This design was run with modified .lib files in place of the original ASAP7 PDK's. Gate delays, capacitances and power were changed (see the excerpt below), so these are not the results of the original ASAP7. The PDK's .lef, .gds and wire RC files are unchanged.

--- config.mk ---
export PLATFORM = asap7
export DESIGN_NAME = rcc_clk_div_dyn
export DESIGN_NICKNAME = d
export VERILOG_FILES = /design/src/rtl/rcc_clk_div_dyn.sv
export SDC_FILE = /design/constraint.sdc
export NUM_CORES = 1
export LEC_CHECK = 0
export BUFFER_PORTS_ARGS = -buffer_cell BUFx4_ASAP7_75t_R
export CAP_MARGIN = 20
export CELL_PAD_IN_SITES_DETAIL_PLACEMENT = 0
export CELL_PAD_IN_SITES_GLOBAL_PLACEMENT = 1
export CORE_ASPECT_RATIO = 0.6
export CORE_MARGIN = 1
export CORE_UTILIZATION = 40
export CORNER = TC
export CTS_CLUSTER_SIZE = 28
export DETAILED_ROUTE_END_ITERATION = 6
export PLACE_DENSITY = 0.68
export SYNTH_ARGS = -nofsm -noshare
export SYNTH_HDL_FRONTEND = slang
export SYNTH_SLANG_ARGS = --single-unit
export TC_NLDM_LIB_FILES = /design/modified/asap7sc7p5t_AO_RVT_TT_nldm_211120.lib /design/modified/asap7sc7p5t_INVBUF_RVT_TT_nldm_220122.lib /design/modified/asap7sc7p5t_OA_RVT_TT_nldm_211120.lib /design/modified/asap7sc7p5t_SIMPLE_RVT_TT_nldm_211120.lib /design/modified/asap7sc7p5t_SEQ_RVT_TT_nldm_220123.lib
--- constraint.sdc ---
# times in ps, capacitances in fF
create_clock -name i_clk -period 555 [get_ports i_clk]
set_input_delay 55.5 -clock i_clk [delete_from_list [all_inputs] [get_ports i_clk]]
set_output_delay 55.5 -clock i_clk [all_outputs]
set_load 0.5 [all_outputs]
--- src/rtl/rcc_clk_div_dyn.sv ---
// Runtime-reprogrammable integer clock divider; the ratio is loaded via a 4-phase req/ack handshake.
// Define RCC_CLK_DIV_PULSE_EN to add the div_pulse clock-enable strobe output.
module rcc_clk_div_dyn #(
    parameter int RATIO_WID = 6,
    parameter int RST_RATIO = 0
) (
    input  logic                 i_clk,
    input  logic                 rst_n,
    input  logic                 upd_req,
    input  logic [RATIO_WID-1:0] upd_ratio,
    output logic                 upd_ack,
    output logic [RATIO_WID-1:0] cur_ratio,
    output logic                 o_clk,
    output logic                 div_en
`ifdef RCC_CLK_DIV_PULSE_EN
    ,
    output logic                 div_pulse
`endif
);

    typedef enum logic {
        OFF = 1'b0,
        RUN = 1'b1
    } state_t;

    localparam logic [RATIO_WID-1:0] ONE       = RATIO_WID'(1);
    localparam logic [RATIO_WID-1:0] TWO       = RATIO_WID'(2);
    localparam logic [RATIO_WID-1:0] RST_N_VAL = RATIO_WID'(RST_RATIO);
    localparam bit                   RST_RUN   = (RST_RATIO >= 2);
    localparam logic [RATIO_WID-1:0] RST_CNT   = RST_RUN ? (RST_N_VAL - ONE) : '0;

    state_t               state;
    logic [RATIO_WID-1:0] cnt;
    logic [RATIO_WID-1:0] cnt_inc;
    logic [RATIO_WID-1:0] half;
    logic                 pending;
    logic                 boundary;
    logic                 new_run;

    always_comb begin
        cnt_inc  = cnt + ONE;
        half     = cur_ratio >> 1;
        pending  = upd_req && !upd_ack;
        boundary = (cnt == (cur_ratio - ONE));
        new_run  = (upd_ratio >= TWO);
    end

    // A ratio change is only taken at a period boundary while running, so no runt pulse appears.
    always_ff @(posedge i_clk or negedge rst_n) begin
        if (!rst_n) begin
            state     <= RST_RUN ? RUN : OFF;
            cnt       <= RST_CNT;
            cur_ratio <= RST_N_VAL;
            o_clk     <= 1'b0;
            upd_ack   <= 1'b0;
            div_en    <= RST_RUN;
        end else begin
            if (upd_ack && !upd_req) begin
                upd_ack <= 1'b0;
            end
            if (pending && (state == OFF || boundary)) begin
                cur_ratio <= upd_ratio;
                upd_ack   <= 1'b1;
                if (new_run) begin
                    state  <= RUN;
                    div_en <= 1'b1;
                    cnt    <= '0;
                    o_clk  <= 1'b1;
                end else begin
                    state  <= OFF;
                    div_en <= 1'b0;
                    o_clk  <= 1'b0;
                end
            end else if (state == RUN) begin
                if (boundary) begin
                    cnt   <= '0;
                    o_clk <= 1'b1;
                end else begin
                    cnt   <= cnt_inc;
                    o_clk <= (cnt_inc < half);
                end
            end
        end
    end

`ifdef RCC_CLK_DIV_PULSE_EN
    assign div_pulse = (state == RUN) && (cnt == '0);
`endif

endmodule

--- asap7_excerpts/config.mk ---
# From asap7/config.mk (excerpt)
# A value set with ?= is a default, which the design's own settings replace.
export DONT_USE_CELLS          = *x1p*_ASAP7* *xp*_ASAP7*
export DONT_USE_CELLS          += SDF* ICG*
export MIN_ROUTING_LAYER       ?= M2
export MIN_CLK_ROUTING_LAYER   ?= M4
export MAX_ROUTING_LAYER       ?= M7
--- asap7_excerpts/tech.lef ---
# From asap7/lef/asap7_tech_1x_201209.lef (excerpt)
LAYER M1
  TYPE ROUTING ;
  DIRECTION VERTICAL ;
  PITCH 0.036 ;
  WIDTH 0.018 ;
END M1
LAYER M2
  TYPE ROUTING ;
  DIRECTION HORIZONTAL ;
  WIDTH 0.018 ;
  PITCH 0.045 0.036 ;
END M2
LAYER M3
  TYPE ROUTING ;
  DIRECTION VERTICAL ;
  PITCH 0.036 ;
  WIDTH 0.018 ;
END M3
LAYER M4
  TYPE ROUTING ;
  DIRECTION HORIZONTAL ;
  PITCH 0.048 ;
  WIDTH 0.024 ;
END M4
LAYER M5
  TYPE ROUTING ;
  DIRECTION VERTICAL ;
  PITCH 0.048 ;
  WIDTH 0.024 ;
END M5
LAYER M6
  TYPE ROUTING ;
  DIRECTION HORIZONTAL ;
  PITCH 0.064 ;
  WIDTH 0.032 ;
END M6
LAYER M7
  TYPE ROUTING ;
  DIRECTION VERTICAL ;
  PITCH 0.064 ;
  WIDTH 0.032 ;
  TYPE ROUTING ;
  DIRECTION VERTICAL ;
END M7
# From asap7/lef/asap7sc7p5t_28_R_1x_220121a.lef (excerpt)
SITE asap7sc7p5t
  CLASS CORE ;
  SIZE 0.054 BY 0.270 ;
END asap7sc7p5t
--- asap7_excerpts/setRC.tcl ---
# From asap7/setRC.tcl (excerpt)
# Resistance in kohm and capacitance in fF, per um of wire. Final timing uses extracted values instead.
set_layer_rc -layer M2 -resistance 4.62311E-02 -capacitance 1.84542E-01
set_layer_rc -layer M3 -resistance 3.63251E-02 -capacitance 1.53955E-01
set_layer_rc -layer M4 -resistance 2.03083E-02 -capacitance 1.89434E-01
set_layer_rc -layer M5 -resistance 1.93005E-02 -capacitance 1.71593E-01
set_layer_rc -layer M6 -resistance 1.18619E-02 -capacitance 1.76146E-01
set_layer_rc -layer M7 -resistance 1.25311E-02 -capacitance 1.47030E-01
set_wire_rc -signal -resistance 3.23151E-02 -capacitance 1.73323E-01
set_wire_rc -clock -resistance 5.13971E-02 -capacitance 1.44549E-01
--- asap7_excerpts/modified/cells.lib ---
/* Modified .lib (not the original ASAP7 values) */
/* An excerpt, not the whole library; the values are the modified ones that the flow read. It holds,
   for a selection of cell families, the type with the most total area after synthesis (run 1). It
   also covers part of the worst setup path after synthesis (run 1). Some of that path's arcs have
   their delay table, with only the index points near the path's slews and loads. Of an arc's
   conditions, only those that set its delay on the path are kept. Further tables are examples, with
   their first few index points only. Units and nominal conditions, the same in each file, are given
   once. Everything else is left out. */
/* /design/modified/asap7sc7p5t_AO_RVT_TT_nldm_211120.lib (modified) */
library (asap7sc7p5t_AO_RVT_TT_nldm_211120) {
  delay_model : table_lookup;
  capacitive_load_unit (1,ff);
  leakage_power_unit : "1pW";
  time_unit : "1ps";
  voltage_unit : "1V";
  nom_voltage : 0.7;
  lu_table_template (delay_template_7x7_x1) {
    variable_1 : input_net_transition;
    variable_2 : total_output_net_capacitance;
  }
  cell (AO31x2_ASAP7_75t_R) {
    area : 0.23328;
    leakage_power () {
      value : 134.414;
    }
    pin (Y) {
      direction : output;
      function : "(A1 * A2 * A3) + (B)";
      max_capacitance : 92.16;
      timing () {
        related_pin : "B";
        timing_sense : positive_unate;
        timing_type : combinational;
        when : "(A1 * A2 * !A3)";
        cell_rise (delay_template_7x7_x1) {
          index_1 ("5, 10, 20");
          index_2 ("1.44, 2.88");
          values ( \
            "22.8724, 26.9003", \
            "24.4349, 28.3571", \
            "27.6775, 31.6381" \
          );
        }
      }
    }
    pin (A1) {
      direction : input;
      capacitance : 1.28477;
      rise_capacitance : 1.27076;
      fall_capacitance : 1.28477;
    }
    pin (A2) {
      direction : input;
      capacitance : 1.19589;
      rise_capacitance : 1.19589;
      fall_capacitance : 1.19363;
    }
    pin (A3) {
      direction : input;
      capacitance : 1.18395;
      rise_capacitance : 1.18395;
      fall_capacitance : 1.18066;
    }
    pin (B) {
      direction : input;
      capacitance : 1.05766;
      rise_capacitance : 1.05766;
      fall_capacitance : 1.05623;
    }
  }
}
/* /design/modified/asap7sc7p5t_INVBUF_RVT_TT_nldm_220122.lib (modified) */
library (asap7sc7p5t_INVBUF_RVT_TT_nldm_211120) {
  lu_table_template (delay_template_7x7_x1) {
    variable_1 : input_net_transition;
    variable_2 : total_output_net_capacitance;
  }
  cell (BUFx6f_ASAP7_75t_R) {
    area : 0.1458;
    leakage_power () {
      value : 282.398;
    }
    pin (Y) {
      direction : output;
      function : "A";
      max_capacitance : 184.32;
      timing () {
        related_pin : "A";
        timing_sense : positive_unate;
        timing_type : combinational;
        cell_fall (delay_template_7x7_x1) {
          index_1 ("10, 20, 40");
          index_2 ("2.88, 5.76, 11.52");
          values ( \
            "9.55033, 10.7655, 12.7999", \
            "11.4806, 12.6786, 14.7132", \
            "14.7278, 15.9852, 18.0905" \
          );
        }
      }
    }
    pin (A) {
      direction : input;
      capacitance : 1.68402;
      rise_capacitance : 1.68237;
      fall_capacitance : 1.68402;
    }
  }
  cell (INVx1_ASAP7_75t_R) {
    area : 0.04374;
    leakage_power () {
      value : 28.1373;
    }
    pin (Y) {
      direction : output;
      function : "!A";
      max_capacitance : 46.08;
      timing () {
        related_pin : "A";
        timing_sense : negative_unate;
        timing_type : combinational;
        cell_rise (delay_template_7x7_x1) {
          index_1 ("5, 10, 20");
          index_2 ("0.72, 1.44");
          values ( \
            "3.66079, 5.21586", \
            "4.61066, 6.15643", \
            "6.1444, 8.09236" \
          );
        }
      }
    }
    pin (A) {
      direction : input;
      capacitance : 0.694319;
      rise_capacitance : 0.694319;
      fall_capacitance : 0.694005;
    }
  }
}
/* /design/modified/asap7sc7p5t_OA_RVT_TT_nldm_211120.lib (modified) */
library (asap7sc7p5t_OA_RVT_TT_nldm_211120) {
  lu_table_template (delay_template_7x7_x1) {
    variable_1 : input_net_transition;
    variable_2 : total_output_net_capacitance;
  }
  power_lut_template (power_template_7x7_x1) {
    variable_1 : input_transition_time;
    variable_2 : total_output_net_capacitance;
  }
  cell (OA211x2_ASAP7_75t_R) {
    area : 0.11664;
    pin (Y) {
      direction : output;
      function : "(A1 * B * C) + (A2 * B * C)";
      max_capacitance : 92.16;
      timing () {
        related_pin : "A1";
        timing_sense : positive_unate;
        timing_type : combinational;
        cell_fall (delay_template_7x7_x1) {
          index_1 ("5, 10");
          index_2 ("1.44, 2.88");
          values ( \
            "19.6502, 22.1063", \
            "20.4003, 22.8381" \
          );
        }
      }
    }
    pin (A1) {
      direction : input;
      capacitance : 0.483211;
      rise_capacitance : 0.478292;
      fall_capacitance : 0.483211;
    }
    pin (A2) {
      direction : input;
      capacitance : 0.511739;
      rise_capacitance : 0.511484;
      fall_capacitance : 0.511739;
    }
    pin (B) {
      direction : input;
      capacitance : 0.389874;
      rise_capacitance : 0.389874;
      fall_capacitance : 0.383674;
    }
    pin (C) {
      direction : input;
      capacitance : 0.400409;
      rise_capacitance : 0.400409;
      fall_capacitance : 0.391897;
    }
  }
  cell (OA21x2_ASAP7_75t_R) {
    area : 0.10206;
    leakage_power () {
      value : 174.266;
    }
    pin (Y) {
      direction : output;
      function : "(A1 * B) + (A2 * B)";
      max_capacitance : 92.16;
      internal_power () {
        related_pin : "B";
        when : "(!A1 * A2)";
        rise_power (power_template_7x7_x1) {
          index_1 ("5, 10");
          index_2 ("1.44, 2.88, 5.76");
          values ( \
            "0.164767, 0.172729, 0.180807", \
            "0.161254, 0.168976, 0.177261" \
          );
        }
      }
    }
    pin (A1) {
      direction : input;
      capacitance : 0.549137;
      rise_capacitance : 0.541674;
      fall_capacitance : 0.549137;
    }
    pin (A2) {
      direction : input;
      capacitance : 0.579042;
      rise_capacitance : 0.578085;
      fall_capacitance : 0.579042;
    }
    pin (B) {
      direction : input;
      capacitance : 0.566927;
      rise_capacitance : 0.566927;
      fall_capacitance : 0.55946;
    }
  }
}
/* /design/modified/asap7sc7p5t_SIMPLE_RVT_TT_nldm_211120.lib (modified) */
library (asap7sc7p5t_SIMPLE_RVT_TT_nldm_211120) {
  lu_table_template (delay_template_7x7_x1) {
    variable_1 : input_net_transition;
    variable_2 : total_output_net_capacitance;
  }
  power_lut_template (power_template_7x7_x1) {
    variable_1 : input_transition_time;
    variable_2 : total_output_net_capacitance;
  }
  cell (AND3x1_ASAP7_75t_R) {
    area : 0.08748;
    leakage_power () {
      value : 56.4256;
    }
    pin (Y) {
      direction : output;
      function : "(A * B * C)";
      max_capacitance : 46.08;
    }
    pin (A) {
      direction : input;
      capacitance : 0.62514;
      rise_capacitance : 0.624448;
      fall_capacitance : 0.62514;
    }
    pin (B) {
      direction : input;
      capacitance : 0.586196;
      rise_capacitance : 0.586196;
      fall_capacitance : 0.573567;
    }
    pin (C) {
      direction : input;
      capacitance : 0.585427;
      rise_capacitance : 0.585427;
      fall_capacitance : 0.571634;
    }
  }
  cell (AND4x1_ASAP7_75t_R) {
    area : 0.10206;
    pin (Y) {
      direction : output;
      function : "(A * B * C * D)";
      max_capacitance : 46.08;
      timing () {
        related_pin : "C";
        timing_sense : positive_unate;
        timing_type : combinational;
        cell_rise (delay_template_7x7_x1) {
          index_1 ("40, 80, 160");
          index_2 ("1.44, 2.88");
          values ( \
            "39.1055, 46.0455", \
            "44.2698, 51.3907", \
            "52.2229, 59.551" \
          );
        }
      }
    }
    pin (A) {
      direction : input;
      capacitance : 0.630297;
      rise_capacitance : 0.629071;
      fall_capacitance : 0.630297;
    }
    pin (B) {
      direction : input;
      capacitance : 0.585672;
      rise_capacitance : 0.585672;
      fall_capacitance : 0.573639;
    }
    pin (C) {
      direction : input;
      capacitance : 0.582262;
      rise_capacitance : 0.582262;
      fall_capacitance : 0.568255;
    }
    pin (D) {
      direction : input;
      capacitance : 0.601846;
      rise_capacitance : 0.601846;
      fall_capacitance : 0.58809;
    }
  }
  cell (MAJx2_ASAP7_75t_R) {
    area : 0.13122;
    leakage_power () {
      value : 151.414;
    }
    pin (Y) {
      direction : output;
      function : "(A * B) + (A * C) + (B * C)";
      max_capacitance : 92.16;
      timing () {
        related_pin : "A";
        timing_sense : positive_unate;
        timing_type : combinational;
        cell_rise (delay_template_7x7_x1) {
          index_1 ("5, 10");
          index_2 ("1.44, 2.88");
          values ( \
            "11.5574, 13.6083", \
            "12.3442, 14.3909" \
          );
        }
      }
    }
    pin (A) {
      direction : input;
      capacitance : 0.603594;
      rise_capacitance : 0.603227;
      fall_capacitance : 0.603594;
    }
    pin (B) {
      direction : input;
      capacitance : 1.13899;
      rise_capacitance : 1.12996;
      fall_capacitance : 1.13899;
    }
    pin (C) {
      direction : input;
      capacitance : 0.9686;
      rise_capacitance : 0.9686;
      fall_capacitance : 0.96776;
    }
  }
  cell (NAND2x1_ASAP7_75t_R) {
    area : 0.08748;
    leakage_power () {
      value : 90.3231;
    }
    pin (Y) {
      direction : output;
      function : "(!A) + (!B)";
      max_capacitance : 46.08;
      timing () {
        related_pin : "A";
        timing_sense : negative_unate;
        timing_type : combinational;
        cell_rise (delay_template_7x7_x1) {
          index_1 ("5, 10");
          index_2 ("0.72, 1.44");
          values ( \
            "9.85825, 12.6742", \
            "11.4879, 14.3963" \
          );
        }
      }
    }
    pin (A) {
      direction : input;
      capacitance : 1.38626;
      rise_capacitance : 1.38626;
      fall_capacitance : 1.33556;
    }
    pin (B) {
      direction : input;
      capacitance : 1.38646;
      rise_capacitance : 1.38438;
      fall_capacitance : 1.38646;
    }
  }
  cell (NOR2x1_ASAP7_75t_R) {
    area : 0.08748;
    leakage_power () {
      value : 40.2108;
    }
    pin (Y) {
      direction : output;
      function : "(!A * !B)";
      max_capacitance : 46.08;
    }
    pin (A) {
      direction : input;
      capacitance : 1.02139;
      rise_capacitance : 0.983018;
      fall_capacitance : 1.02139;
    }
    pin (B) {
      direction : input;
      capacitance : 1.03752;
      rise_capacitance : 1.03752;
      fall_capacitance : 1.035;
    }
  }
  cell (NOR3x1_ASAP7_75t_R) {
    area : 0.16038;
    pin (Y) {
      direction : output;
      function : "(!A * !B * !C)";
      max_capacitance : 46.08;
      timing () {
        related_pin : "A";
        timing_sense : negative_unate;
        timing_type : combinational;
        cell_rise (delay_template_7x7_x1) {
          index_1 ("10, 20");
          index_2 ("0.72, 1.44, 2.88");
          values ( \
            "6.20096, 8.01261, 11.4113", \
            "7.61507, 9.69848, 13.1117" \
          );
        }
      }
    }
    pin (A) {
      direction : input;
      capacitance : 1.34216;
      rise_capacitance : 1.34216;
      fall_capacitance : 1.33902;
    }
    pin (B) {
      direction : input;
      capacitance : 1.30377;
      rise_capacitance : 1.25151;
      fall_capacitance : 1.30377;
    }
    pin (C) {
      direction : input;
      capacitance : 1.2599;
      rise_capacitance : 1.20212;
      fall_capacitance : 1.2599;
    }
  }
  cell (OR3x1_ASAP7_75t_R) {
    area : 0.08748;
    leakage_power () {
      value : 55.3204;
    }
    pin (Y) {
      direction : output;
      function : "(A) + (B) + (C)";
      max_capacitance : 46.08;
      timing () {
        related_pin : "A";
        timing_sense : positive_unate;
        timing_type : combinational;
        cell_rise (delay_template_7x7_x1) {
          index_1 ("5, 10");
          index_2 ("0.72, 1.44, 2.88");
          values ( \
            "10.9099, 13.4193, 18.1882", \
            "12.2839, 14.7886, 19.565" \
          );
        }
      }
    }
    pin (A) {
      direction : input;
      capacitance : 0.810367;
      rise_capacitance : 0.810367;
      fall_capacitance : 0.807494;
    }
    pin (B) {
      direction : input;
      capacitance : 0.757695;
      rise_capacitance : 0.742188;
      fall_capacitance : 0.757695;
    }
    pin (C) {
      direction : input;
      capacitance : 0.758087;
      rise_capacitance : 0.741133;
      fall_capacitance : 0.758087;
    }
  }
  cell (TIEHIx1_ASAP7_75t_R) {
    area : 0.04374;
    leakage_power () {
      value : 0.543636;
    }
    pin (H) {
      direction : output;
      function : "1";
    }
  }
  cell (XNOR2x2_ASAP7_75t_R) {
    area : 0.16038;
    leakage_power () {
      value : 125.365;
    }
    pin (Y) {
      direction : output;
      function : "(A * B) + (!A * !B)";
      max_capacitance : 92.16;
      timing () {
        related_pin : "B";
        timing_sense : negative_unate;
        timing_type : combinational;
        when : "!A";
        cell_fall (delay_template_7x7_x1) {
          index_1 ("20, 40");
          index_2 ("1.44, 2.88");
          values ( \
            "37.8558, 41.4642", \
            "41.7402, 45.3438" \
          );
        }
      }
      internal_power () {
        related_pin : "B";
        when : "!A";
        rise_power (power_template_7x7_x1) {
          index_1 ("5, 10");
          index_2 ("1.44, 2.88, 5.76");
          values ( \
            "0.347681, 0.353246, 0.358714", \
            "0.34487, 0.350204, 0.355472" \
          );
        }
      }
    }
    pin (A) {
      direction : input;
      capacitance : 1.31308;
      rise_capacitance : 1.30733;
      fall_capacitance : 1.31308;
    }
    pin (B) {
      direction : input;
      capacitance : 1.26947;
      rise_capacitance : 1.26947;
      fall_capacitance : 1.12829;
    }
  }
}
/* /design/modified/asap7sc7p5t_SEQ_RVT_TT_nldm_220123.lib (modified) */
library (asap7sc7p5t_SEQ_RVT_TT_nldm_220123) {
  lu_table_template (delay_template_7x7) {
    variable_1 : input_net_transition;
    variable_2 : total_output_net_capacitance;
  }
  power_lut_template (passive_power_template_7x1) {
    variable_1 : input_transition_time;
  }
  cell (DFFASRHQNx1_ASAP7_75t_R) {
    area : 0.37908;
    leakage_power () {
      value : 259.7;
    }
    pin (QN) {
      direction : output;
      function : "IQN";
      max_capacitance : 46.08;
      timing () {
        related_pin : "CLK";
        timing_sense : non_unate;
        timing_type : rising_edge;
        cell_rise (delay_template_7x7) {
          index_1 ("5, 10, 20");
          index_2 ("2.88, 5.76, 11.52");
          values ( \
            "48.1012, 58.5404, 76.5064", \
            "49.3805, 59.8204, 77.7866", \
            "51.8695, 62.3058, 80.287" \
          );
        }
      }
    }
    pin (CLK) {
      direction : input;
      capacitance : 0.546221;
      rise_capacitance : 0.546221;
      fall_capacitance : 0.544093;
      internal_power () {
        when : "(!D * !RESETN * !SETN * !QN)";
        rise_power (passive_power_template_7x1) {
          index_1 ("5, 10, 20");
          values ( \
            "0.315077, 0.311647, 0.305889" \
          );
        }
      }
    }
    pin (D) {
      direction : input;
      capacitance : 0.662781;
      rise_capacitance : 0.662781;
      fall_capacitance : 0.659331;
    }
    pin (RESETN) {
      direction : input;
      capacitance : 0.872952;
      rise_capacitance : 0.872952;
      fall_capacitance : 0.870042;
    }
    pin (SETN) {
      direction : input;
      capacitance : 1.27375;
      rise_capacitance : 1.27114;
      fall_capacitance : 1.27375;
    }
    ff (IQN,IQNN) {
      clear : "!SETN";
      clocked_on : "CLK";
      next_state : "!D";
      preset : "!RESETN";
    }
  }
}
# results with the modified .lib
The excerpt's cells in the synthesized netlist (run 1)
{ "synth_cells_by_type": {"columns": ["cell", "count", "total_area_um2"], "rows": [
  ["DFFASRHQNx1", 15, 5.686],
  ["OA21x2", 9, 0.919],
  ["XNOR2x2", 5, 0.802],
  ["INVx1", 18, 0.787],
  ["AND3x1", 7, 0.612],
  ["NOR2x1", 6, 0.525],
  ["AO31x2", 2, 0.467],
  ["BUFx6f", 3, 0.437],
  ["NAND2x1", 4, 0.350],
  ["OR3x1", 4, 0.350],
  ["OA211x2", 2, 0.233],
  ["NOR3x1", 1, 0.160],
  ["MAJx2", 1, 0.131],
  ["AND4x1", 1, 0.102],
  ["TIEHIx1", 1, 0.044],
  ["types not in the excerpt (19)", 41, 4.899],
  ["all cells", 120, 16.505]
]} }

Cell delays on the worst setup path before layout (run 1)
Ideal clock, no wire load.
{ "synth_launch": {"kind": "reg-to-reg", "launch_clock_arrival_ps": 0.0} }
{ "synth_path_arcs": {"columns": ["cell", "arc", "edges", "input_slew_ps", "fanout", "load_cap_fF", "arc_delay_ps"], "rows": [
  ["DFFASRHQNx1", "CLK to QN", "rise to rise", 0.0, 7, 5.74, 57.2],
  ["AND4x1", "C to Y", "rise to rise", 46.7, 2, 2.01, 42.7],
  ["XNOR2x2", "B to Y", "rise to fall", 25.9, 1, 0.48, 36.6],
  ["OA211x2", "A1 to Y", "fall to fall", 8.7, 1, 1.05, 19.5],
  ["OA31x2", "A3 to Y", "fall to fall", 8.8, 2, 2.26, 16.5],
  ["BUFx6f", "A to Y", "fall to fall", 10.0, 10, 7.54, 11.4],
  ["BUFx5", "A to Y", "fall to fall", 7.2, 10, 10.02, 15.9],
  ["NOR3x1", "A to Y", "fall to rise", 11.1, 1, 1.06, 7.2],
  ["AO31x2", "B to Y", "rise to rise", 10.4, 1, 0.66, 22.4]
]} }
{ "synth_path_end": {"arrival_ps": 229.5, "required_ps": 540.8, "slack_ps": 311.3} }

# results with the modified .lib
==> results of run 1 <==
state kept, by name (all words and copies together), names as in the netlist:
| signal | cells |
|---|---|
| cnt | 6 |
| cur_ratio | 6 |
| o_clk | 1 |
| state | 1 |
| upd_ack | 1 |
through the flow:
stage          hold WS, ps  setup slack, ps  total power, mW  utilization, %
2_1_floorplan        39.84            311.3          0.03089               -
4_1_cts              26.96            276.3          0.05063           48.40
5_1_grt              26.45            266.4          0.05170           48.40
3_3_place_gp         52.21            281.4          0.03330           47.75
3_5_place_dp         52.86            278.6          0.03332           47.75
6_report             27.00            274.9          0.04997           48.40
power by group through the flow:
| stage | sequential (mW) | combinational (mW) | clock [mW] |
|---|---|---|---|
| after floorplan | 0.0293 | 0.00156 | 0 |
| after global placement | 0.0293 | 0.00398 | 0 |
| after detailed placement | 0.0293 | 0.00400 | 0 |
| after CTS | 0.0286 | 0.00401 | 0.0180 |
| after global routing | 0.0286 | 0.00431 | 0.0188 |
| final | 0.0286 | 0.00397 | 0.0174 |
cell usage after synthesis, types with 3 or more instances:
cell type	count	share of area, %
OR3x1	4	2.1
BUFx6f	3	2.7
AO21x1	4	2.1
AOI21x1	3	2.1
INVx1	18	4.8
NAND2x1	4	2.1
OA21x2	9	5.6
NOR2x1	6	3.2
OAI21x1	7	4.9
AND2x2	6	3.2
AND3x1	7	3.7
DFFASRHQNx1	15	34
XNOR2x2	5	4.9
cell type report:
| type | count | area (um^2) | share of cell area [%] |
|---|---|---|---|
| inverter | 18 | 0.7873 | 4.051 |
| clock inverter | 1 | 0.04374 | 0.2251 |
| multi-input combinational | 80 | 9.258 | 47.64 |
| timing repair buffer | 17 | 1.735 | 8.927 |
| sequential | 15 | 5.686 | 29.26 |
| clock buffer | 3 | 0.2187 | 1.125 |
| tap | 36 | 1.050 | 5.401 |
| tie | 15 | 0.6561 | 3.376 |
layer usage:
metal  vias up  track usage (%)
M1         450                -
M2         626            13.17
M3          53            9.996
M4           9            2.492
M5           0            1.559
M6           0                0
M7           -                0
worst min path at each step:
stage                         from             endpoint  slack (ps)  depth (start not counted)
6_report                     rst_n   cnt[5]$_DFFE_PN0P_          27                          1
5_1_grt                      rst_n   cnt[3]$_DFFE_PN0P_          26                          1
4_1_cts                      rst_n   cnt[5]$_DFFE_PN0P_          27                          1
3_5_place_dp   upd_ack$_DFFE_PN0P_  upd_ack$_DFFE_PN0P_          53                          1
3_3_place_gp   upd_ack$_DFFE_PN0P_  upd_ack$_DFFE_PN0P_          52                          1
2_1_floorplan                rst_n   cnt[0]$_DFFE_PN0P_          40                          0
kinds of logic after synthesis:
logic type                 synth area share [%]
buffers and inverters                     9.187
xor gates and xnor gates                  7.862
DFF                                       34.45
AOI/OAI and AO/OA                         27.65
and+or+nand+nor                           19.79
adders and majority gates                0.7951
other                                    0.2650
==> key figures, run 1 <==
Run status
  – Status: completed

Detailed routing
  – DR top layer: M5
  – DRC viols: 0
  – DRT M2 WL: about 140 um
  – Detailed Routing Iterations Pass 1: 4
  – Initial detailed-routing violation count: 18
  – Routed wire length: 302 um
  – Routed M3 length: approximately 130 um
  – M4 routed WL: 25 um
  – Routed Antenna Nets: 0
  – WL/cell: around 1.6 um
  – Vias post-DR: 1138
  – Via-per-instance ratio: 6.151

Flow run
  – Max Cap Viol: 0

Power and ir drop
  – Sequential share of power: 57.3%
  – Power share of the combinational group: just under 8%
  – Psw: between 0.01 and 0.015 mW
  – Int Power: approximately 0.035 mW
  – Switching part of the total: 29.28%
  – Static leakage: 13.10 nW
  – Clk pwr share: a little over a third
  – Power density over cell area: around 2600 mW/mm^2
  – VDD IR max: 0.7466 mV

Critical path
  – Critical Path RT: 567 ps
  – Flop-to-flop setup slack: about 270 ps
  – Arrival time at the worst endpoint: 292 ps
  – CP startpoint: cur_ratio[1]$_DFFE_PN0P_
  – Reg2reg end: cnt[2]$_DFFE_PN0P_
  – Crit end category: flop
  – Critical-path maximum fanout: 20
  – Critical path endpoint: cnt[2]$_DFFE_PN0P_
  – Crit-path cells: AND4x1 -> XNOR2x2 -> OA211x2 -> OA31x2 -> NOR2x2 -> AO221x2
  – Top delay family on crit path: compound AO/OA/AOI/OAI gates
  – Critical Path Slowest Stage Cell: DFFASRHQNx1
  – CP max stage delay: a little over 70 ps
  – Reg2Reg Launch Point: cur_ratio[1]$_DFFE_PN0P_
  – Levels on crit path: 6
  – Critical path startpoint category: flop
  – Crit Path Class: reg -> reg
  – WP buf/inv: 0
  – Worst Reg-to-Reg Cells: 6

Global route
  – Number of global-route vias before repair: 1077
  – Largest net degree at the start of global routing: 21
  – Total congestion overflow: 0
  – First-pass GRT wire length: a little over 500 um
  – Global Route Usage Sum: 5.541%

Floorplan
  – Die height: 6.975 um
  – DIE AREA: 71.79 um^2
  – Num rows: 18
  – Core area: 40.15 um^2
  – Die Wd: 10.29 um
  – Initial core utilization: 41.11%
  – Top-level port count: 18

Layout
  – Finished Cell Area: 19.44 um^2
  – Leading cell type in the layout, fill and taps excluded: INVx1
  – Share of post-route cells with drive strength above 1: between 30% and 40%
  – Non-Filler Instances: about 190
  – Layout Nets: 159
  – # fillers: 216
  – Most frequent cells in the layout: INVx1 (19), BUFx4 (17), DFFASRHQNx1 (15), TIEHIx1 (15), OA21x2 (9)
  – Inserted Diodes: 0
  – Synth-to-Final Area Change: 17.75%

Timing
  – Fin crit share: around 50%
  – Min cycle time layout: about 280 ps
  – Setup violators final: 0
  – Hold Fails Final Rpt: 0
  – Slew at the pin closest to its max-slew limit: 93.07 ps
  – Layout Skew: about 2.7 ps
  – Max-slew violations: 0
  – Setup TNS: 0 ps
  – Fmax: between 3000 and 4000 MHz
  – Rel. slew slack: ~71%
  – Unrepaired setup endpoints after global routing: no

Placement
  – HPWL reported at the end of detailed placement: 232.6 um
  – Final Wtd Congestion: 0.5326
  – PortBufs: 17
  – Post-DP Area: 19.17 um^2
  – Placed Instances: 181

CTS
  – Post-CTS Hold Buffers: 0
  – CTS sink cnt: 15
  – PostCTS Resize Cnt: 0
  – Clock root cell: BUFx2
  – Clock Latency Late Sink: between 20 and 25 ps
  – H-tree Lvls: 1
  – Clock-pin slew on the worst setup and hold paths: about 17 ps
  – CTS buffer count: 3
  – CTS Buffer Depth: 2
  – Post-CTS Setup Bufs: 0
  – CTS tree: built

Logic synthesis
  – Cell Area, Synth: roughly 17 um^2
  – Syn Area/Cell: 0.1375 um^2
  – Synthesized instance count: 120
  – Synth unique cells: 34
  – Synth Flop Type: DFFASRHQNx1
  – Share of flip-flops with an asynchronous set or reset: 100.0%
  – Synthesized flop and latch total: 15
  – Yosys Warn Count: 1
  – Sequential-to-total area share from yosys stat: 34.45%

Min path
  – Worst min-delay path class: in -> async
Note: power is estimated with default switching activity, not from simulation.
==> inputs of run 2 (changes only) <==
Clock period 555 ps to 260 ps, I/O delays scaled along.
# results with the modified .lib
==> key figures, run 2 (same netlist as run 1, synthesis figures left out) <==
Timing
  – Worst Hold Margin: 5.038 ps (-21.97 ps)
  – Min cycle time layout: 249.5 ps (-30.65 ps)
  – Layout Skew: 2.814 ps (+0.1601 ps)
  – Fmax: 4008 MHz (+12%)
  – Unrepaired setup endpoints after global routing: no
  – Max-slew violations: 0 (unchanged)
  – Fin crit share: 95.96% (+45 points)
  – Setup violators final: 0 (unchanged)
  – Rel. slew slack: 84.78% (+14 points)
  – Slew at the pin closest to its max-slew limit: 48.71 ps (-44.36 ps)
  – Hold Fails Final Rpt: 0 (unchanged)
  – Setup TNS: 0 ps (unchanged)

CTS
  – PostCTS Resize Cnt: 0 (unchanged)
  – CTS sink cnt: 15 (unchanged)
  – CTS tree: built
  – H-tree Lvls: 1 (unchanged)
  – Clock-pin slew on the worst setup and hold paths: 18 ps (about the same)
  – CTS buffer count: 3 (unchanged)
  – Clock root cell: BUFx2
  – CTS Buffer Depth: 2 (unchanged)
  – Clock Latency Late Sink: 25 ps (about the same)

Layout
  – Synth-to-Final Area Change: 23.85%
  – Share of post-route cells with drive strength above 1: 40.63% (+4.4 points)
  – Inserted Diodes: 0 (unchanged)
  – Area of the multi-input gates: 9.258 um^2 (unchanged)
  – Layout Nets: 170 (+6.9%)
  – Most frequent cells in the layout: INVx1 (19), BUFx4 (17), DFFASRHQNx1 (15), TIEHIx1 (15)
  – Biggest regs: cnt (6), cur_ratio (6)
  – Finished Cell Area: 20.44 um^2 (+5.2%)
  – FF+latch area: 5.686 um^2 (unchanged)
  – # fillers: 208 (-3.7%)
  – Leading cell type in the layout, fill and taps excluded: INVx1

Detailed routing
  – DR top layer: M5
  – Routed Antenna Nets: 0 (unchanged)
  – Initial detailed-routing violation count: 18 (unchanged)
  – M4 routed WL: 29 um (+16%)
  – DRT M2 WL: 144 um (+6.7%)
  – Routed wire length: 314 um (+4.0%)
  – Via-per-instance ratio: 6.281 (+2.1%)
  – Routed M3 length: 130 um (-1.5%)
  – WL/cell: 1.602 um (-1.9%)
  – DRC viols: 0 (unchanged)
  – Vias post-DR: 1231 (+8.2%)
  – Detailed Routing Iterations Pass 1: 4 (unchanged)

Floorplan
  – Initial core utilization: 41.11% (unchanged)
  – Die height: 6.975 um (unchanged)
  – Num rows: 18 (unchanged)
  – Core area: 40.15 um^2 (unchanged)
  – Die Wd: 10.29 um (unchanged)
  – Top-level port count: 18 (unchanged)
  – DIE AREA: 71.79 um^2 (unchanged)

Global route
  – Total congestion overflow: 0 (unchanged)
  – Largest net degree at the start of global routing: 16 (-24%)
  – First-pass GRT wire length: 523 um (+3.6%)
  – Global Route Usage Sum: 5.803% (+0.26 points)
  – Number of global-route vias before repair: 1112 (+3.2%)

Power and ir drop
  – Sequential share of power: 56.2% (-1.1 points)
  – Power share of the combinational group: 8.4% (+0.5 points)
  – Int Power: 0.07581 mW (+110%)
  – Clk pwr share: 35.4% (+0.6 points)
  – VDD IR max: 1.832 mV (+150%)
  – Static leakage: 14.62 nW (+12%)
  – Total Power: 0.1086 mW (+120%)
  – Switching part of the total: 30.16% (+0.88 points)
  – Psw: 0.03275 mW (+120%)
  – Power density over cell area: 5312 mW/mm^2 (+110%)

Critical path
  – Critical Path Slowest Stage Cell: DFFASRHQNx1
  – WP buf/inv: 1 (+1)
  – Critical-path maximum fanout: 13 (-35%)
  – Crit-path cells: XNOR2x1 -> OR5x1 -> OA211x2 -> OA31x2 -> BUFx3 -> OR2x2 -> OA21x2
  – Worst Reg-to-Reg Cells: 7 (+1)
  – Reg2Reg Launch Point: cnt[5]$_DFFE_PN0P_
  – Crit end category: flop
  – Critical path startpoint category: flop
  – Critical Path RT: 281 ps (-286 ps)
  – Crit Path Class: reg -> reg
  – Reg2reg end: cur_ratio[2]$_DFFE_PN0P_
  – Arrival time at the worst endpoint: 270 ps (-22 ps)
  – Top delay family on crit path: compound AO/OA/AOI/OAI gates
  – CP max stage delay: 58 ps (-14 ps)
  – Flop-to-flop setup slack: 11 ps (-264 ps)

Placement
  – Post-DP Area: 20.11 um^2 (+4.9%)
  – HPWL reported at the end of detailed placement: 239.9 um (+3.1%)
  – Final Wtd Congestion: 0.5549 (+4.2%)
  – PortBufs: 17 (unchanged)

Flow run
  – Max Cap Viol: 0 (unchanged)

Run status
  – Status: completed

Min path
  – Worst min-delay path class: in -> async
## run 2: changes by cell type in the layout (fill, tap and decap cells not counted)
cell	delta
BUFx2	+1
BUFx3	+9
BUFx6f	+1
## run 2: how the worst max path moves through the flow
stage / startpoint / to / depth (start not counted)
after detailed placement: cur_ratio[2]$_DFFE_PN0P_ / cur_ratio[1]$_DFFE_PN0P_ / 8
after global routing: cnt[5]$_DFFE_PN0P_ / cur_ratio[2]$_DFFE_PN0P_ / 7
final: cnt[5]$_DFFE_PN0P_ / cur_ratio[2]$_DFFE_PN0P_ / 7
after CTS: cnt[5]$_DFFE_PN0P_ / cur_ratio[1]$_DFFE_PN0P_ / 7
after floorplan: cur_ratio[0]$_DFFE_PN0P_ / o_clk$_DFFE_PN0P_ / 8
after global placement: cur_ratio[2]$_DFFE_PN0P_ / cur_ratio[1]$_DFFE_PN0P_ / 8
## run 2: through the flow
step           util, %  instances  worst slack (ps)
6_report         50.91        196             10.51
5_1_grt          50.91        196             4.554
4_1_cts          50.91        196             11.54
3_5_place_dp     50.07        191             12.79
3_3_place_gp     50.07        191             12.68
2_1_floorplan        -        134             16.28
## run 2: final cells by class
class                   count  area share, %
clock inverters             1         0.2140
tie cells                  15          3.210
flip-flops and latches     15          27.82
repair buffers             28          13.41
well taps                  36          5.136
multi-input cells          80          45.29
inverters                  18          3.852
clock buffers               3          1.070
## run 2: repair_timing
item                                   4_1_cts  5_1_grt
hold buffers                                 1        0
endpoints found under the hold margin       10        0
setup buffers                                0        0
## run 2: routing by layer
| layer | vias up | global-route usage, % |
|---|---|---|
| M5 | 0 | 1.679 |
| M3 | 69 | 9.685 |
| M1 | 472 | - |
| M7 | - | 0 |
| M6 | 0 | 0 |
| M4 | 11 | 2.492 |
| M2 | 679 | 14.78 |
## run 2: power groups by stage
stage	Sequential, mW	Clock, mW	Combinational [mW]
floorplan	0.0626	0	0.00331
global placement	0.0626	0	0.00889
detailed placement	0.0626	0	0.00890
CTS	0.0611	0.0385	0.00916
global route	0.0610	0.0407	0.00975
finish	0.0610	0.0384	0.00915
==> inputs of run 3 (changes only) <==
Settings changed: ABC_AREA set to 1, PLACE_DENSITY 0.68 to 0.7.
# results with the modified .lib
==> key figures, run 3 <==
Layout
  – Synth-to-Final Area Change: 20.80%
  – Biggest regs: cnt (6), cur_ratio (6)
  – Layout Nets: 197 (+16%)
  – Inserted Diodes: 0 (unchanged)
  – # fillers: 245 (+18%)
  – FF+latch area: 5.686 um^2 (unchanged)
  – Area of the multi-input gates: 9.914 um^2 (+7.1%)
  – Most frequent cells in the layout: INVx1 (36), OAI21x1 (29), NOR2x1 (27), BUFx4 (17)
  – Share of post-route cells with drive strength above 1: 24.06% (-17 points)
  – Leading cell type in the layout, fill and taps excluded: INVx1

Detailed routing
  – Detailed Routing Iterations Pass 1: 2 (-2)
  – Routed M3 length: 129 um (-0.77%)
  – Vias post-DR: 1190 (-3.3%)
  – Routed wire length: 315 um (+0.32%)
  – WL/cell: 1.413 um (-12%)
  – Routed Antenna Nets: 0 (unchanged)
  – M4 routed WL: 21 um (-28%)
  – Initial detailed-routing violation count: 25 (+7)
  – DRC viols: 0 (unchanged)
  – Via-per-instance ratio: 5.336 (-15%)
  – DRT M2 WL: 153 um (+6.3%)

Timing
  – Rel. slew slack: 82.49% (-2.3 points)
  – Unrepaired setup endpoints after global routing: no
  – Fmax: 4981 MHz (+24%)
  – Worst Hold Margin: 5.520 ps (+0.4819 ps)
  – Final WS setup: 59.24 ps (+48.73 ps)
  – Slew at the pin closest to its max-slew limit: 56.02 ps (+7.310 ps)
  – Setup violators final: 0 (unchanged)
  – Fin crit share: 77.21% (-19 points)
  – Min cycle time layout: 200.8 ps (-48.73 ps)
  – Setup TNS: 0 ps (unchanged)
  – Layout Skew: 2.062 ps (-0.7518 ps)
  – Hold Fails Final Rpt: 0 (unchanged)
  – Max-slew violations: 0 (unchanged)

Logic synthesis
  – Most common cell in the netlist: INVx1
  – Post-synthesis adder-cell area fraction: 0.7311% (-0.064 points)
  – Largest cells by area after synthesis: DFFASRHQNx1 (32%), OAI21x1 (19%), NOR2x1 (13%), INVx1 (8.5%), NOR3x1 (4.5%)
  – Synthesized flop and latch total: 15 (unchanged)
  – Sequential-to-total area share from yosys stat: 31.68% (-2.8 points)
  – Xor/xnor share of the synthesized area: 1.787% (-6.1 points)
  – Synthesized instance count: 151 (+26%)
  – Synth top cells by count: INVx1 (35), OAI21x1 (29), NOR2x1 (27)
  – Compound-gate portion of the synthesized area: 24.21% (-3.4 points)
  – Synth unique cells: 26 (-24%)
  – Yosys Warn Count: 1 (unchanged)
  – Syn Area/Cell: 0.1189 um^2 (-14%)
  – Largest family of logic cells by synthesized area: simple AND/OR/NAND/NOR gates
  – Synth Flop Type: DFFASRHQNx1
  – Share of flip-flops with an asynchronous set or reset: 100.0% (unchanged)
  – Simple-gate share of the synthesized area: 28.51% (+8.7 points)
  – Cell Area, Synth: 17.95 um^2 (+8.7%)
  – Largest area contributor in the netlist: DFFASRHQNx1
  – Synth top area share: 31.68% (-2.8 points)

Critical path
  – Worst Reg-to-Reg Cells: 14 (+7)
  – Reg2reg end: cur_ratio[1]$_DFFE_PN0P_
  – Flop-to-flop setup slack: 59 ps (+49 ps)
  – Critical Path RT: 273 ps (-8 ps)
  – Crit end category: flop
  – Critical path startpoint category: flop
  – Arrival time at the worst endpoint: 214 ps (-56 ps)
  – Crit Path Class: reg -> reg
  – Reg2Reg Launch Point: cur_ratio[2]$_DFFE_PN0P_
  – Critical-path maximum fanout: 13 (unchanged)

Power and ir drop
  – Power density over cell area: 29540 mW/mm^2 (+460%)
  – Total Power: 0.6405 mW (+490%)
  – VDD IR max: 6.358 mV (+250%)
  – Static leakage: 10.62 nW (-27%)

Floorplan
  – Top-level port count: 18 (unchanged)
  – DIE AREA: 76.53 um^2 (+6.6%)
  – Core area: 41.73 um^2 (+3.9%)
  – Die Wd: 10.65 um (+3.4%)
  – Die height: 7.188 um (+3.1%)
  – Num rows: 18 (unchanged)
  – Initial core utilization: 43.01% (+1.9 points)

Global route
  – Largest net degree at the start of global routing: 16 (unchanged)
  – Total congestion overflow: 0 (unchanged)
  – First-pass GRT wire length: 541 um (+3.4%)
  – Global Route Usage Sum: 5.738% (-0.065 points)
  – Number of global-route vias before repair: 1158 (+4.1%)

Placement
  – PortBufs: 17 (unchanged)
  – HPWL reported at the end of detailed placement: 260.1 um (+8.4%)
  – Setup WS pre-CTS: 62.65 ps (+49.86 ps)
  – Final Wtd Congestion: 0.5194 (-6.4%)

CTS
  – CTS buffer count: 3 (unchanged)
  – Clock root cell: BUFx2
  – Post-CTS Setup Bufs: 0 (unchanged)
  – Clock Latency Late Sink: 24 ps (about the same)
  – CTS Buffer Depth: 2 (unchanged)
  – Clock-pin slew on the worst setup and hold paths: 17 ps (about the same)
  – CTS tree: built
  – H-tree Lvls: 1 (unchanged)
  – CTS sink cnt: 15 (unchanged)

Run status
  – Status: completed

Min path
  – Worst min-delay path class: in -> async

Flow run
  – Max Cap Viol: 0 (unchanged)
run 3: cell types whose count changed after synthesis, sizes merged, moves of 5 or more:
cell,change
INV,+26
BUF,-5
AND2,-5
OAI21,+22
NOR3,+5
NOR2,+24
OA21,-5
XNOR2,-5
AND3,-5
run 3: power by group:
part	switching [mW]	internal [mW]
sequential	0.0498	0.136
combinational	0.268	0.149
clock	0.0260	0.0115
run 3: layout make-up:
class	instances	share of cell area, %
Clock buffer	3	1.009
Clock inverter	1	0.2017
Inverter	44	10.22
Multi-Input combinational cell	90	45.73
Sequential cell	15	26.23
Tap cell	36	4.842
Tie cell	15	3.026
Timing Repair Buffer	19	8.742
run 3: how the worst max path moves through the flow:
stage                                  start                       end  slack, ps  cells past startpoint
floorplan           cur_ratio[2]$_DFFE_PN0P_  cur_ratio[0]$_DFFE_PN0P_         66                     14
global placement    cur_ratio[2]$_DFFE_PN0P_  cur_ratio[5]$_DFFE_PN0P_         62                     14
detailed placement  cur_ratio[2]$_DFFE_PN0P_  cur_ratio[5]$_DFFE_PN0P_         63                     14
CTS                 cur_ratio[2]$_DFFE_PN0P_  cur_ratio[5]$_DFFE_PN0P_         60                     14
global route        cur_ratio[2]$_DFFE_PN0P_  cur_ratio[5]$_DFFE_PN0P_         52                     14
finish              cur_ratio[2]$_DFFE_PN0P_  cur_ratio[1]$_DFFE_PN0P_         59                     14
run 3: routing by layer:
metal  part of all wire, %  track usage (%)
M2                      49            14.41
M3                      41            9.833
M4                     6.7            2.401
M5                     3.2            1.499
M6                       0                0
M7                       0                0
run 3: metrics by stage:
stage	std cells	utilization [%]	cell area, um^2
finish	223	51.96	21.68
global route	223	51.96	21.68
CTS	223	51.96	21.68
detailed placement	218	51.15	21.35
global placement	218	51.15	21.35
floorplan	165	-	18.56
run 3: cells by family after synthesis:
logic type | count (synthesis)
other | 1
DFF | 15
adders and majority gates | 1
xor gates and xnor gates | 2
buffers and inverters | 45
and+or+nand+nor | 49
AOI/OAI and AO/OA | 38
run 3: worst max-delay path, cell delays in order, from the launching register on:
cell	delay (ps)
DFFASRHQNx1	64
INVx5	12
NOR2x2	7
INVx2	4
NOR2x2	8
OAI21x1	8
INVx1	5
NOR2x1	6
NOR2x1	7
INVx2	7
NOR2x2	6
OAI21x1	10
BUFx3	20
NAND2x1	14
OAI21x1	6
run 3: what timing repair did:
item                      in CTS  in global routing
hold endpoints to repair      15                  0
hold buffers                   1                  0
gates resized for setup        0                  0
